`config.mk`:
```
export PLATFORM = ihp-sg13g2
export DESIGN_NAME = integer_assignment_commit
export DESIGN_NICKNAME = d
export VERILOG_FILES = /design/src/rtl/integer_assignment_commit.sv
export SDC_FILE = /design/constraint.sdc
export NUM_CORES = 1
export LEC_CHECK = 0
export ABC_AREA = 1
export BUFFER_PORTS_ARGS = -buffer_cell sg13g2_buf_2
export CAP_MARGIN = 10
export CORE_UTILIZATION = 56
export DETAILED_ROUTE_END_ITERATION = 10
export GPL_ROUTABILITY_DRIVEN = 0
export PLACE_DENSITY = 0.83
export SETUP_SLACK_MARGIN = 0.1
export SYNTH_ARGS = -nofsm -noshare
export SYNTH_HDL_FRONTEND = slang
export SYNTH_SLANG_ARGS = --single-unit
```
`constraint.sdc`:
```
create_clock -name in_clk -period 3.2 [get_ports in_clk]
set_input_delay 0.64 -clock in_clk [delete_from_list [all_inputs] [get_ports in_clk]]
set_output_delay 0.64 -clock in_clk [all_outputs]
set_load 0.05 [all_outputs]
```
`src/rtl/integer_assignment_commit.sv`:
```
// rtl/integer_assignment_commit.sv - sweep controller and assignment store for the integer proposal path
// Issues one proposal per variable, applies a Metropolis accept/reject and commits accepted values.
module integer_assignment_commit #(
   parameter int NUM_VARS    = 4,
   parameter int VAR_WIDTH   = 8,
   parameter int INDEX_WIDTH = 2,
   parameter int ITER_WIDTH  = 16,
   parameter int TIMEOUT     = 255
) (
   input  logic                          in_clk,
   input  logic                          in_reset,
   input  logic                          in_load,
   input  logic [INDEX_WIDTH-1:0]        in_load_index,
   input  logic [VAR_WIDTH-1:0]          in_load_value,
   input  logic                          in_start,
   input  logic [ITER_WIDTH-1:0]         in_iterations,
   input  logic                          in_proposal_valid,
   input  logic [VAR_WIDTH-1:0]          in_assignment_new,
   input  logic [15:0]                   in_random,
   input  logic [15:0]                   in_accept_prob,
   output logic [INDEX_WIDTH-1:0]        out_variable_index,
   output logic                          out_enable,
   output logic [NUM_VARS*VAR_WIDTH-1:0] out_assignments_old,
   output logic                          out_busy,
   output logic                          out_done,
   output logic [ITER_WIDTH-1:0]         out_accept_count,
   output logic                          out_timeout_error
);

   localparam int WAIT_WIDTH = (TIMEOUT < 2) ? 1 : $clog2(TIMEOUT + 1);

   typedef enum logic [2:0] {
      S_IDLE, S_ISSUE, S_WAIT, S_COMMIT, S_NEXT, S_DONE
   } state_t;

   state_t                  r_state, w_state_next;
   logic [VAR_WIDTH-1:0]    r_store [NUM_VARS];
   logic [INDEX_WIDTH-1:0]  r_index;
   logic [ITER_WIDTH-1:0]   r_iters;
   logic [ITER_WIDTH-1:0]   r_sweep;
   logic [ITER_WIDTH-1:0]   r_accept_count;
   logic [WAIT_WIDTH-1:0]   r_wait_cnt;
   logic [VAR_WIDTH-1:0]    r_new_value;
   logic                    r_accept;
   logic                    r_timeout_error;
   logic                    w_accept;
   logic                    w_last_var;
   logic                    w_wait_expired;
   logic [ITER_WIDTH-1:0]   w_sweep_inc;

   // 0xFFFF is special-cased so "always accept" holds even for random == 0xFFFF
   assign w_accept       = (in_accept_prob == 16'hFFFF) || (in_random < in_accept_prob);
   assign w_last_var     = (r_index == INDEX_WIDTH'(NUM_VARS - 1));
   assign w_wait_expired = (r_wait_cnt == WAIT_WIDTH'(TIMEOUT - 1));
   assign w_sweep_inc    = r_sweep + ITER_WIDTH'(1);

   always_ff @(posedge in_clk or posedge in_reset) begin
      if (in_reset) r_state <= S_IDLE;
      else          r_state <= w_state_next;
   end

   always_comb begin
      w_state_next = r_state;
      out_enable   = 1'b0;
      out_done     = 1'b0;
      case (r_state)
         S_IDLE:   if (in_start) w_state_next = (in_iterations == '0) ? S_DONE : S_ISSUE;
         S_ISSUE:  begin
            out_enable   = 1'b1;
            w_state_next = S_WAIT;
         end
         S_WAIT:   begin
            if (in_proposal_valid)   w_state_next = S_COMMIT;
            else if (w_wait_expired) w_state_next = S_NEXT;
         end
         S_COMMIT: w_state_next = S_NEXT;
         S_NEXT:   w_state_next = (w_last_var && (w_sweep_inc == r_iters)) ? S_DONE : S_ISSUE;
         S_DONE:   begin
            out_done     = 1'b1;
            w_state_next = S_IDLE;
         end
         default:  w_state_next = S_IDLE;
      endcase
   end

   always_ff @(posedge in_clk or posedge in_reset) begin
      if (in_reset) begin
         for (int i = 0; i < NUM_VARS; i++) r_store[i] <= '0;
         r_index         <= '0;
         r_iters         <= '0;
         r_sweep         <= '0;
         r_accept_count  <= '0;
         r_wait_cnt      <= '0;
         r_new_value     <= '0;
         r_accept        <= 1'b0;
         r_timeout_error <= 1'b0;
      end else begin
         case (r_state)
            S_IDLE: begin
               // Load lands on the same edge as start, so the first request sees it
               if (in_load && (int'(in_load_index) < NUM_VARS)) r_store[in_load_index] <= in_load_value;
               if (in_start) begin
                  r_iters         <= in_iterations;
                  r_sweep         <= '0;
                  r_index         <= '0;
                  r_accept_count  <= '0;
                  r_timeout_error <= 1'b0;
               end
            end
            S_ISSUE: r_wait_cnt <= '0;
            S_WAIT: begin
               r_wait_cnt <= r_wait_cnt + WAIT_WIDTH'(1);
               if (in_proposal_valid) begin
                  r_new_value <= in_assignment_new;
                  r_accept    <= w_accept;
               end else if (w_wait_expired) begin
                  r_timeout_error <= 1'b1;
               end
            end
            S_COMMIT: begin
               if (r_accept) begin
                  r_store[r_index] <= r_new_value;
                  if (r_accept_count != '1) r_accept_count <= r_accept_count + ITER_WIDTH'(1);
               end
            end
            S_NEXT: begin
               if (w_last_var) begin
                  r_index <= '0;
                  r_sweep <= w_sweep_inc;
               end else begin
                  r_index <= r_index + INDEX_WIDTH'(1);
               end
            end
            default: ;
         endcase
      end
   end

   genvar g;
   generate
      for (g = 0; g < NUM_VARS; g++) begin : g_flatten
         assign out_assignments_old[g*VAR_WIDTH +: VAR_WIDTH] = r_store[g];
      end
   endgenerate

   assign out_variable_index = r_index;
   assign out_busy           = (r_state != S_IDLE);
   assign out_accept_count   = r_accept_count;
   assign out_timeout_error  = r_timeout_error;

endmodule

```
==> results of run 1 <==
==> final cells by class <==
class                           instances  area (um^2)
Clock inverter                          9         49.0
Clock buffer                           17          392
Multi-Input combinational cell        457         4270
Timing Repair Buffer                  167         1440
Sequential cell                       103         5050
Inverter                               93          508
Fill cell                             883         5960
==> cell families after synthesis <==
family                 after synthesis
AND/OR/NAND/NOR                    285
AO/OA/AOI/OAI                      144
buffers and inverters              109
flip-flops                         103
multiplexers                        16
XOR/XNOR                            12
==> state kept, by name, indices dropped and copies added, names as in the netlist <==
| name | count |
|---|---|
| r_iters | 16 |
| out_assignments_old | 32 |
| r_new_value | 8 |
| r_wait_cnt | 8 |
| r_accept | 1 |
| out_variable_index | 2 |
| out_timeout_error | 1 |
| out_accept_count | 16 |
| r_sweep | 16 |
| r_state | 3 |
==> metrics by stage <==
| stage | power [uW] | hold slack (ns) | instance area, um^2 |
|---|---|---|---|
| final | 4450 | 0.292 | 11700 |
| after detailed placement | 3750 | 0.283 | 11300 |
| after floorplan | 3330 | 0.269 | 10000 |
| after global placement | 3700 | 0.283 | 11300 |
| after CTS | 4460 | 0.294 | 11700 |
| after global routing | 4650 | 0.305 | 11700 |
==> placed cells by master (no fill, tap or decap), types with 7 or more instances in the layout <==
cell | Yosys | routed
a21oi_1 | 26 | 26
nor2_2 | 7 | 7
buf_8 | 0 | 16
buf_1 | 12 | 43
buf_2 | 2 | 124
nand2b_1 | 9 | 9
nand2_2 | 13 | 13
nor4_1 | 9 | 9
mux2_1 | 16 | 16
nand2_1 | 125 | 125
xor2_1 | 7 | 7
nor2_1 | 45 | 45
nor3_1 | 7 | 7
a22oi_1 | 40 | 40
nand4_1 | 13 | 13
nand3_1 | 32 | 32
o21ai_1 | 75 | 75
inv_1 | 92 | 101
dfrbpq_1 | 103 | 103
nor2b_1 | 15 | 15
==> power by group through the flow <==
stage,combinational (uW),clock (uW),sequential [uW]
finish,1310,703,2440
global route,1420,768,2470
floorplan,617,0,2720
CTS,1310,716,2440
global placement,1260,0,2440
detailed placement,1300,0,2450
==> per-layer routing <==
layer / part of all wire, % / global-route usage (%)
Metal2: 53 / 26.8
Metal3: 42 / 14.8
Metal4: 5.3 / 0.224
Metal5: 0 / 0
==> worst max path at each step <==
stage	from	end	slack [ns]	cells after the start
4_1_cts	r_state[1]$_DFFE_PP0P_	r_state[2]$_DFFE_PP0P_	1.30	17
3_5_place_dp	r_state[1]$_DFFE_PP0P_	r_state[2]$_DFFE_PP0P_	1.32	17
3_3_place_gp	r_state[1]$_DFFE_PP0P_	r_state[2]$_DFFE_PP0P_	1.45	17
5_1_grt	r_sweep[0]$_DFFE_PP0P_	r_state[2]$_DFFE_PP0P_	1.04	12
6_report	r_state[1]$_DFFE_PP0P_	r_state[2]$_DFFE_PP0P_	1.29	17
2_1_floorplan	in_reset	out_accept_count[0]$_DFFE_PP0P_	0.58	1
==> worst reg2reg max path, stage delays in order, from the launching register on <==
cell and delay, ns:
dfrbpq_1 0.20, nor2_2 0.13, nand2_1 0.12, nor2_1 0.18
nand2_1 0.09, nor2_1 0.08, nand2_1 0.06, nor2_1 0.06
nand2_1 0.08, nor2_1 0.09, nand2_1 0.08, nor2b_1 0.08
nand3_1 0.12, nor2b_1 0.09, nand3_1 0.10, nor2b_1 0.08
nand3_1 0.10, a21oi_2 0.07
==> results by group, run 1 <==
Status
  • Status: finished, violations left
  • Violated checks: fanout limit

Floorplan
  • Die X: 169 um
  • Tap Count: 0
  • Ports: 125
  • DIE AREA: 28500 um^2
  • Row count: 35
  • Die H: 169 um
  • Initial Util: 56.7%
  • CORE AREA: 17700 um^2

Finish
  • Layout area overhead: 16.8%
  • Fraction of layout cells with a size suffix above 1: 20.0%
  • Fin util: 66.3%
  • Antenna Cells: 0
  • Fin nets: 910
  • Fin cells: 846

Pwr
  • Seq pwr share: 54.7%
  • LEAKAGE: 0.436 uW
  • Pint: 3100 uW
  • Power Dens Cells: 380 nW/um^2
  • Combinational fraction of design power: 29.4%
  • Switching share of total power: 30.3%
  • Switching Power: 1350 uW
  • Peak VDD IR: 5110 uV
  • Clk pwr share: 15.8%

Min path
  • Worst Hold Class: register to register
  • Hold endpoint: out_assignments_old[26]$_DFFE_PP0P_
  • Min-Delay Startpoint: out_assignments_old[26]$_DFFE_PP0P_
  • Hold depth: 2

Placed design
  • HPWL after DPL: 17000 um
  • IO Port Bufs: 124
  • Dpl cells: 820
  • Post-Place Setup Slack: 1.32 ns

Route
  • Detailed Routing Iterations Pass 1: 5
  • Routed Metal2 length: 11100 um
  • Vias: 5219
  • Metal3 routed WL: 8780 um
  • Metal4 WL post-DR: 1120 um
  • ANT nets after route: 0
  • Via density: 6.17
  • Total Wirelength: 21000 um
  • DR DRC count: 0
  • WL/cell: 24.8 um
  • Drt first-iter violations: 480

Critical path
  • Worst r2r path cells: 17
  • Req. time, crit path: 3.41 ns
  • CP delay by family, top: simple AND/OR/NAND/NOR gates
  • Crit-path cells: nor2_2 -> nand2_1 -> nor2_1 -> nand2_1 -> nor2_1 -> nand2_1 -> nor2_1 -> nand2_1 -> nor2_1 -> nand2_1 -> nor2b_1 -> nand3_1 -> nor2b_1 -> nand3_1 -> nor2b_1 -> nand3_1 -> a21oi_2
  • Buf/Inv on CP: 0
  • Crit start category: register
  • Critical Path Sink Type: register
  • Crit-path max FO: 6
  • Critical path class: register to register
  • Crit path DAT: 2.12 ns
  • Max stage delay on crit path: 0.20 ns
  • Critical R2R Capture: r_state[2]$_DFFE_PP0P_
  • RR Startpoint: r_state[1]$_DFFE_PP0P_
  • Most frequent CP cell: nand2_1
  • R2r setup slk: 1.29 ns
  • CP max stage cell: dfrbpq_1

Logic synthesis
  • Post-synthesis simple-gate area fraction: 24.0%
  • Share of the synthesized area in the top cell type: 50.4%
  • Yosys top cell by area: dfrbpq_1
  • Post-synthesis compound-gate area fraction: 13.9%
  • Synth warn: 1
  • Top_reg_cell synth: dfrbpq_1
  • XOR/XNOR Fraction of Synth Area: 1.74%
  • Count leader, synth: nand2_1
  • Post-synthesis mux area share: 2.90%
  • Number of distinct library cells after synthesis: 28
  • Synth top cells by count: nand2_1, dfrbpq_1, inv_1
  • #FFs+latches synth: 103
  • Post-Syn Instances: 669
  • Synthesized Nets: 740
  • Largest cells by area after synthesis: dfrbpq_1, nand2_1, o21ai_1, inv_1, a22oi_1
  • Syn avg cell area: 15.0 um^2
  • Sequential fraction of the synthesis area: 50.4%
  • Largest family of logic cells by synthesized area: simple AND/OR/NAND/NOR gates
  • Synthesized cell area: 10000 um^2

Timing
  • Slew Limit Fails: 0
  • Clock skew: 0.00463 ns
  • Max-fanout violation count: 1
  • Tmin final: 1.91 ns
  • Endpoints failing hold: 0
  • F_max: 523 MHz
  • Worst setup margin: 1.29 ns
  • RSZ-0062 raised after global routing: no
  • Final setup viols: 0
  • Slew @ Worst Pin: 0.263 ns
  • Rel. slew slack: 89.5%
  • Setup TNS: 0 ns
  • Tcrit/Tclk final: 59.8%

Global route
  • Largest net degree at the start of global routing: 17
  • GRT Overall Usage: 10.1%
  • Antenna violations before repair: 0
  • Gr ovfl total: 0
  • First-pass GRT wire length: 33300 um
  • Vias in the first global route: 5142

Clock network
  • CTS H-Tree Depth: 4
  • Number of CTS-inserted buffers: 17
  • TritonCTS sink count: 103
  • Hold buffer count at CTS: 0
  • Cts repair resizes: 0
  • Root buffer cell: buf_4
  • Longest Clk Path Bufs: 2
  • Clock Pin Slew Worst Setup and Hold Paths: 0.04 ns
  • Post-CTS setup buffers: 0
  • CTS tree: done
  • Later-pin clock latency in the skew report: 0.33 ns

Flow run
  • Max cap viols: 0
(Power assumes the default switching activity.)
==> run 2: changes to the inputs <==
- CORE_UTILIZATION: 56 -> 50
- PLACE_DENSITY: 0.83 -> 0.78
- clock period: 3.2 -> 1.75 ns (I/O delays scaled with it)
==> results by group, run 2 (synthesized netlist as in run 1, its figures left out) <==
Route
  • Drt first-iter violations: 399 (-17%)
  • DR DRC count: 0 (unchanged)
  • Vias: 5628 (+7.8%)
  • ANT nets after route: 0 (unchanged)
  • WL/cell: 25.0 um (+0.87%)
  • Via density: 6.05 (-2.0%)
  • Detailed Routing Iterations Pass 1: 5 (unchanged)
  • Total Wirelength: 23300 um (+11%)

Floorplan
  • DIE AREA: 31200 um^2 (+9.5%)
  • Die H: 177 um (+4.6%)
  • Ports: 125 (unchanged)
  • Row count: 37 (+5.7%)
  • Die X: 177 um (+4.6%)
  • Tap Count: 0 (unchanged)
  • CORE AREA: 19700 um^2 (+12%)
  • Initial Util: 50.7% (-6.0 points)

Critical path
  • Crit-path max FO: 2 (-4)
  • Worst r2r path cells: 23 (+6)
  • Crit start category: register
  • Critical Path Sink Type: register
  • Critical path class: register to register
  • Req. time, crit path: 1.92 ns (-1.49 ns)
  • Crit path DAT: 1.97 ns (-0.15 ns)

Global route
  • Vias in the first global route: 5525 (+7.4%)
  • First-pass GRT wire length: 35400 um (+6.5%)
  • Routing usage on Metal4: 0.596% (+0.37 points)
  • Gr ovfl total: 0 (unchanged)
  • Antenna violations before repair: 0 (unchanged)
  • Largest net degree at the start of global routing: 17 (unchanged)
  • Metal2 Use GR: 26.0% (-0.76 points)
  • GRT Overall Usage: 9.82% (-0.27 points)
  • Metal3 usage: 14.1% (-0.67 points)
  • Grt peak-use layer: Metal2

Pwr
  • Switching share of total power: 29.1% (-1.2 points)
  • Combinational fraction of design power: 27.8% (-1.6 points)
  • Pint: 6470 uW (+110%)
  • Power Dens Cells: 713 nW/um^2 (+88%)
  • LEAKAGE: 0.519 uW (+19%)
  • Peak VDD IR: 16000 uV (+210%)
  • Seq pwr share: 48.8% (-5.9 points)
  • Clk pwr share: 23.4% (+7.6 points)
  • Switching Power: 2650 uW (+97%)

Finish
  • Most common cell after layout, fill and taps aside: buf_2
  • Fin nets: 989 (+8.7%)
  • Fin cells: 931 (+10%)
  • Commonest non-fill, non-tap cells in the layout: buf_2, nand2_1, buf_1
  • Fin util: 64.8% (-1.5 points)
  • Layout area overhead: 27.7%
  • Largest register FFs: 32 (unchanged)
  • Antenna Cells: 0 (unchanged)
  • Fillers: 980 (+11%)
  • Multi-input combinational cell area: 4310 um^2 (+1.1%)
  • Sequential Area: 5060 um^2 (+0.22%)
  • Finished Cell Area: 12800 um^2 (+9.3%)
  • Fraction of layout cells with a size suffix above 1: 21.8% (+1.8 points)

Clock network
  • Hold buffer count at CTS: 0 (unchanged)
  • CTS tree: done
  • Later-pin clock latency in the skew report: 0.30 ns (-0.03 ns)
  • Clock Pin Slew Worst Setup and Hold Paths: 0.03 ns (about the same)
  • Root buffer cell: buf_8
  • Longest Clk Path Bufs: 2 (unchanged)
  • Number of CTS-inserted buffers: 17 (unchanged)
  • CTS H-Tree Depth: 4 (unchanged)
  • TritonCTS sink count: 103 (unchanged)

Timing
  • Tmin final: 1.80 ns (-0.110 ns)
  • Setup TNS: -0.246 ns (-0.246 ns)
  • Final setup viols: 7 (+7)
  • Endpoints failing hold: 0 (unchanged)
  • Min Hold Slack: 0.225 ns (-0.0673 ns)
  • Rel. slew slack: 87.6% (-1.9 points)
  • Worst setup margin: -0.0528 ns (-1.34 ns)
  • Max-fanout violation count: 1 (unchanged)
  • Tcrit/Tclk final: 103% (+43 points)
  • Clock skew: 0.0122 ns (+0.00761 ns)
  • Slew Limit Fails: 0 (unchanged)
  • RSZ-0062 raised after global routing: yes
  • Slew @ Worst Pin: 0.310 ns (+0.0467 ns)
  • F_max: 555 MHz (+6.1%)

Flow run
  • Max cap viols: 0 (unchanged)

Status
  • Status: finished, violations left
  • Violated checks: fanout limit, setup timing

Placed design
  • Placed inst area: 11300 um^2 (+0.81%)
  • Dpl cells: 831 (+1.3%)
  • IO Port Bufs: 124 (unchanged)
  • HPWL after DPL: 17700 um (+3.9%)

Min path
  • Worst Hold Class: primary input to register
  • Hold depth: 3 (+1)
## run 2: cell count changes in the layout (fill, tap and decap cells not counted), moves of 6 or more
cell,previous run,this run
buf_2,124,135
nand2_1,125,119
nand2_2,13,19
dfrbpq_1,103,97
buf_8,16,3
buf_16,0,16
buf_1,43,115
dfrbpq_2,0,6
## run 2: worst paths after layout
kind	slack [ns]	from	end
setup / recovery	-0.05	out_accept_count[1]$_DFFE_PP0P_	out_accept_count[4]$_DFFE_PP0P_
hold / removal	0.23	in_iterations[7]	r_iters[7]$_DFFE_PP0P_
setup reg to reg	-0.05	out_accept_count[1]$_DFFE_PP0P_	out_accept_count[4]$_DFFE_PP0P_
hold reg to reg	0.29	out_assignments_old[20]$_DFFE_PP0P_	out_assignments_old[20]$_DFFE_PP0P_
max in group asynchronous	0.93	in_reset	out_assignments_old[6]$_DFFE_PP0P_
min in group asynchronous	0.31	in_reset	r_wait_cnt[5]$_DFFE_PP0P_
## run 2: through the flow
stage                     setup slack [ns]  power (uW)
after floorplan                      0.138        6090
after global placement              0.0747        6820
after detailed placement           -0.0456        6910
after CTS                           0.0539        9090
after global routing                -0.184        9500
final                              -0.0528        9120
## run 2: layer usage
layer	vias up	routed length, um
Metal3	246	9310
Metal5	-	43
Metal1	2831	-
Metal4	6	1390
Metal2	2545	12600
## run 2: final cells by class
class | count | share of cell area [%]
multi-input cells | 457 | 33.7
clock inverters | 9 | 0.383
inverters | 93 | 4.01
flip-flops and latches | 103 | 39.5
repair buffers | 246 | 16.1
clock buffers | 23 | 6.20
## run 2: repair_timing
action | in CTS | in global routing
setup buffers | 52 | 16
pin swaps | 10 | 16
resized for setup | 13 | 16
setup endpoints to repair | 15 | 16
## run 2: power by group through the flow
stage	Combinational [uW]	Sequential, uW	Clock [uW]
6_report	2540	4450	2130
5_1_grt	2750	4510	2240
4_1_cts	2470	4450	2160
3_5_place_dp	2420	4490	0
3_3_place_gp	2350	4470	0
2_1_floorplan	1130	4960	0
## run 2: worst max-delay path, stage by stage (launching register included)
cell      delay (ns)
dfrbpq_2        0.19
nand3_1         0.12
nor2_2          0.08
buf_1           0.08
buf_1           0.06
buf_1           0.06
buf_1           0.06
buf_1           0.07
buf_1           0.07
buf_2           0.07
buf_1           0.06
buf_1           0.06
buf_1           0.06
buf_1           0.06
buf_1           0.07
buf_1           0.06
buf_1           0.06
buf_1           0.06
buf_1           0.06
buf_1           0.07
inv_2           0.04
nand2_2         0.03
nand3_1         0.07
o21ai_1         0.05
==> run 3: changes to the inputs <==
==> constraint.sdc (replaced) <==
create_clock -name in_clk -period 1.75 [get_ports in_clk]
set_input_delay 0.35 -clock in_clk [delete_from_list [all_inputs] [get_ports in_clk]]
set_output_delay 0.35 -clock in_clk [all_outputs]
set_load 0.005 [all_outputs]
==> results by group, run 3 (synthesized netlist as in run 1, its figures left out) <==
Global route
  • First-pass GRT wire length: 33600 um (-5.3%)
  • Antenna violations before repair: 0 (unchanged)
  • Vias in the first global route: 5200 (-5.9%)
  • Gr ovfl total: 0 (unchanged)
  • GRT Overall Usage: 9.30% (-0.52 points)
  • Largest net degree at the start of global routing: 17 (unchanged)

Pwr
  • Power Dens Cells: 671 nW/um^2 (-5.9%)
  • Switching Power: 2000 uW (-25%)
  • LEAKAGE: 0.538 uW (+3.5%)
  • Clk pwr share: 24.7% (+1.3 points)
  • Seq pwr share: 53.0% (+4.2 points)
  • Switching share of total power: 23.8% (-5.3 points)
  • Pint: 6410 uW (-0.89%)
  • Combinational fraction of design power: 22.3% (-5.5 points)
  • Peak VDD IR: 13600 uV (-15%)

Finish
  • Most common cell after layout, fill and taps aside: buf_2
  • Fin util: 63.5% (-1.3 points)
  • Fin nets: 954 (-3.5%)
  • Largest register FFs: 32 (unchanged)
  • Fraction of layout cells with a size suffix above 1: 23.7% (+1.9 points)
  • Finished Cell Area: 12500 um^2 (-2.0%)
  • Antenna Cells: 0 (unchanged)
  • Layout area overhead: 25.1%
  • Commonest non-fill, non-tap cells in the layout: buf_2, nand2_1, inv_1

Route
  • DR DRC count: 0 (unchanged)
  • WL/cell: 24.7 um (-1.4%)
  • Routed Metal2 length: 11900 um (-5.5%)
  • Vias: 5477 (-2.7%)
  • Total Wirelength: 22000 um (-5.7%)
  • Via density: 6.15 (+1.8%)
  • Metal3 routed WL: 8820 um (-5.3%)
  • Metal4 WL post-DR: 1260 um (-9.8%)
  • ANT nets after route: 0 (unchanged)
  • Drt first-iter violations: 410 (+2.8%)
  • Detailed Routing Iterations Pass 1: 5 (unchanged)

Clock network
  • Hold buffer count at CTS: 0 (unchanged)
  • TritonCTS sink count: 103 (unchanged)
  • CTS tree: done
  • Clock Pin Slew Worst Setup and Hold Paths: 0.03 ns (about the same)
  • Later-pin clock latency in the skew report: 0.29 ns (about the same)
  • Longest Clk Path Bufs: 2 (unchanged)
  • Root buffer cell: buf_8
  • Number of CTS-inserted buffers: 17 (unchanged)
  • CTS H-Tree Depth: 4 (unchanged)

Critical path
  • Crit start category: register
  • Req. time, crit path: 1.92 ns (about the same)
  • Crit path DAT: 1.88 ns (-0.09 ns)
  • Worst Setup SP: out_accept_count[2]$_DFFE_PP0P_
  • Critical path class: register to register
  • Critical Path Sink Type: register
  • RR Startpoint: out_accept_count[2]$_DFFE_PP0P_
  • Crit-path max FO: 3 (+1)

Floorplan
  • Die X: 177 um (unchanged)
  • Tap Count: 0 (unchanged)
  • Row count: 37 (unchanged)
  • Die H: 177 um (unchanged)
  • Ports: 125 (unchanged)
  • CORE AREA: 19700 um^2 (unchanged)
  • DIE AREA: 31200 um^2 (unchanged)
  • Initial Util: 50.7% (unchanged)

Timing
  • RSZ-0062 raised after global routing: yes
  • F_max: 583 MHz (+5.0%)
  • Clock skew: 0.00420 ns (-0.00803 ns)
  • Setup TNS: 0 ns (+0.246 ns)
  • Tcrit/Tclk final: 98.1% (-5.0 points)
  • Max-fanout violation count: 1 (unchanged)
  • Slew @ Worst Pin: 0.315 ns (+0.00558 ns)
  • Final setup viols: 0 (-7)
  • Rel. slew slack: 87.4% (-0.22 points)
  • Slew Limit Fails: 0 (unchanged)
  • Tmin final: 1.72 ns (-0.0866 ns)
  • Endpoints failing hold: 0 (unchanged)
  • Min Hold Slack: 0.227 ns (+0.00155 ns)

Placed design
  • IO Port Bufs: 124 (unchanged)
  • Placed inst area: 11300 um^2 (unchanged)
  • HPWL after DPL: 17200 um (-2.7%)

Min path
  • Min-Delay Startpoint: in_iterations[6]
  • Worst Hold Class: primary input to register

Status
  • Status: finished, violations left
  • Violated checks: fanout limit

Flow run
  • Max cap viols: 0 (unchanged)
-- run 3: cell count changes in the layout (fill, tap and decap cells not counted), sizes merged --
cell / previous run / this run
buf: 269 / 228
-- run 3: final timing paths --
check | end | slack [ns] | cells past startpoint
worst max-delay path | out_accept_count[11]$_DFFE_PP0P_ | 0.03 | 16
max in group asynchronous | out_accept_count[3]$_DFFE_PP0P_ | 0.92 | 4
min in group asynchronous | r_wait_cnt[3]$_DFFE_PP0P_ | 0.30 | 2
worst min register to register | out_assignments_old[27]$_DFFE_PP0P_ | 0.29 | 2
worst min-delay path | r_iters[6]$_DFFE_PP0P_ | 0.23 | 3
worst max register to register | out_accept_count[11]$_DFFE_PP0P_ | 0.03 | 16
-- run 3: worst max-delay path, stage by stage, from the launching register on --
cell and delay [ns]:
dfrbpq_2 0.19, nand3_1 0.12, nor2_2 0.10, nand2_2 0.07, nor2_2 0.09, nand2_2 0.08
nor2_2 0.08, nand2_2 0.07, nor2_2 0.10, buf_1 0.09, buf_1 0.07, buf_1 0.06
buf_1 0.08, buf_1 0.07, buf_1 0.07, nand4_1 0.16, o21ai_1 0.06
-- run 3: repair_timing --
item | 4_1_cts | 5_1_grt
pin swaps | 9 | 21
setup buffers | 10 | 22
endpoints found under the hold margin | 0 | 0
cloned | 0 | 0
gates resized for setup | 7 | 37
endpoints found under the setup margin | 11 | 23
-- run 3: power by group through the flow --
| stage | clock network (uW) | registers, uW | logic (uW) |
|---|---|---|---|
| 2_1_floorplan | 0 | 4400 | 1080 |
| 3_3_place_gp | 0 | 4470 | 1730 |
| 3_5_place_dp | 0 | 4480 | 1790 |
| 4_1_cts | 2110 | 4460 | 1810 |
| 5_1_grt | 2190 | 4520 | 2090 |
| 6_report | 2080 | 4460 | 1880 |
-- run 3: cell type report --
type / instances / area, um^2
fillers: 971 / 7200
flip-flops and latches: 103 / 5060
multi-input cells: 457 / 4350
repair buffers: 211 / 1810
clock buffers: 17 / 749
inverters: 93 / 515
clock inverters: 9 / 49.0
-- run 3: per-stage QoR --
step,instances,power [uW],worst slack [ns]
6_report,890,8420,0.0338
5_1_grt,890,8790,-0.141
4_1_cts,868,8370,0.100
3_5_place_dp,832,6270,0.0218
3_3_place_gp,832,6200,0.106
2_1_floorplan,669,5480,0.184
-- run 3: routing by layer --
layer / vias to the layer above / part of all wire, % / GRT usage [%]
Metal1: 2767 / - / -
Metal2: 2476 / 54 / 24.8
Metal3: 232 / 40 / 13.6
Metal4: 2 / 5.7 / 0.174
Metal5: - / 0.11 / 0
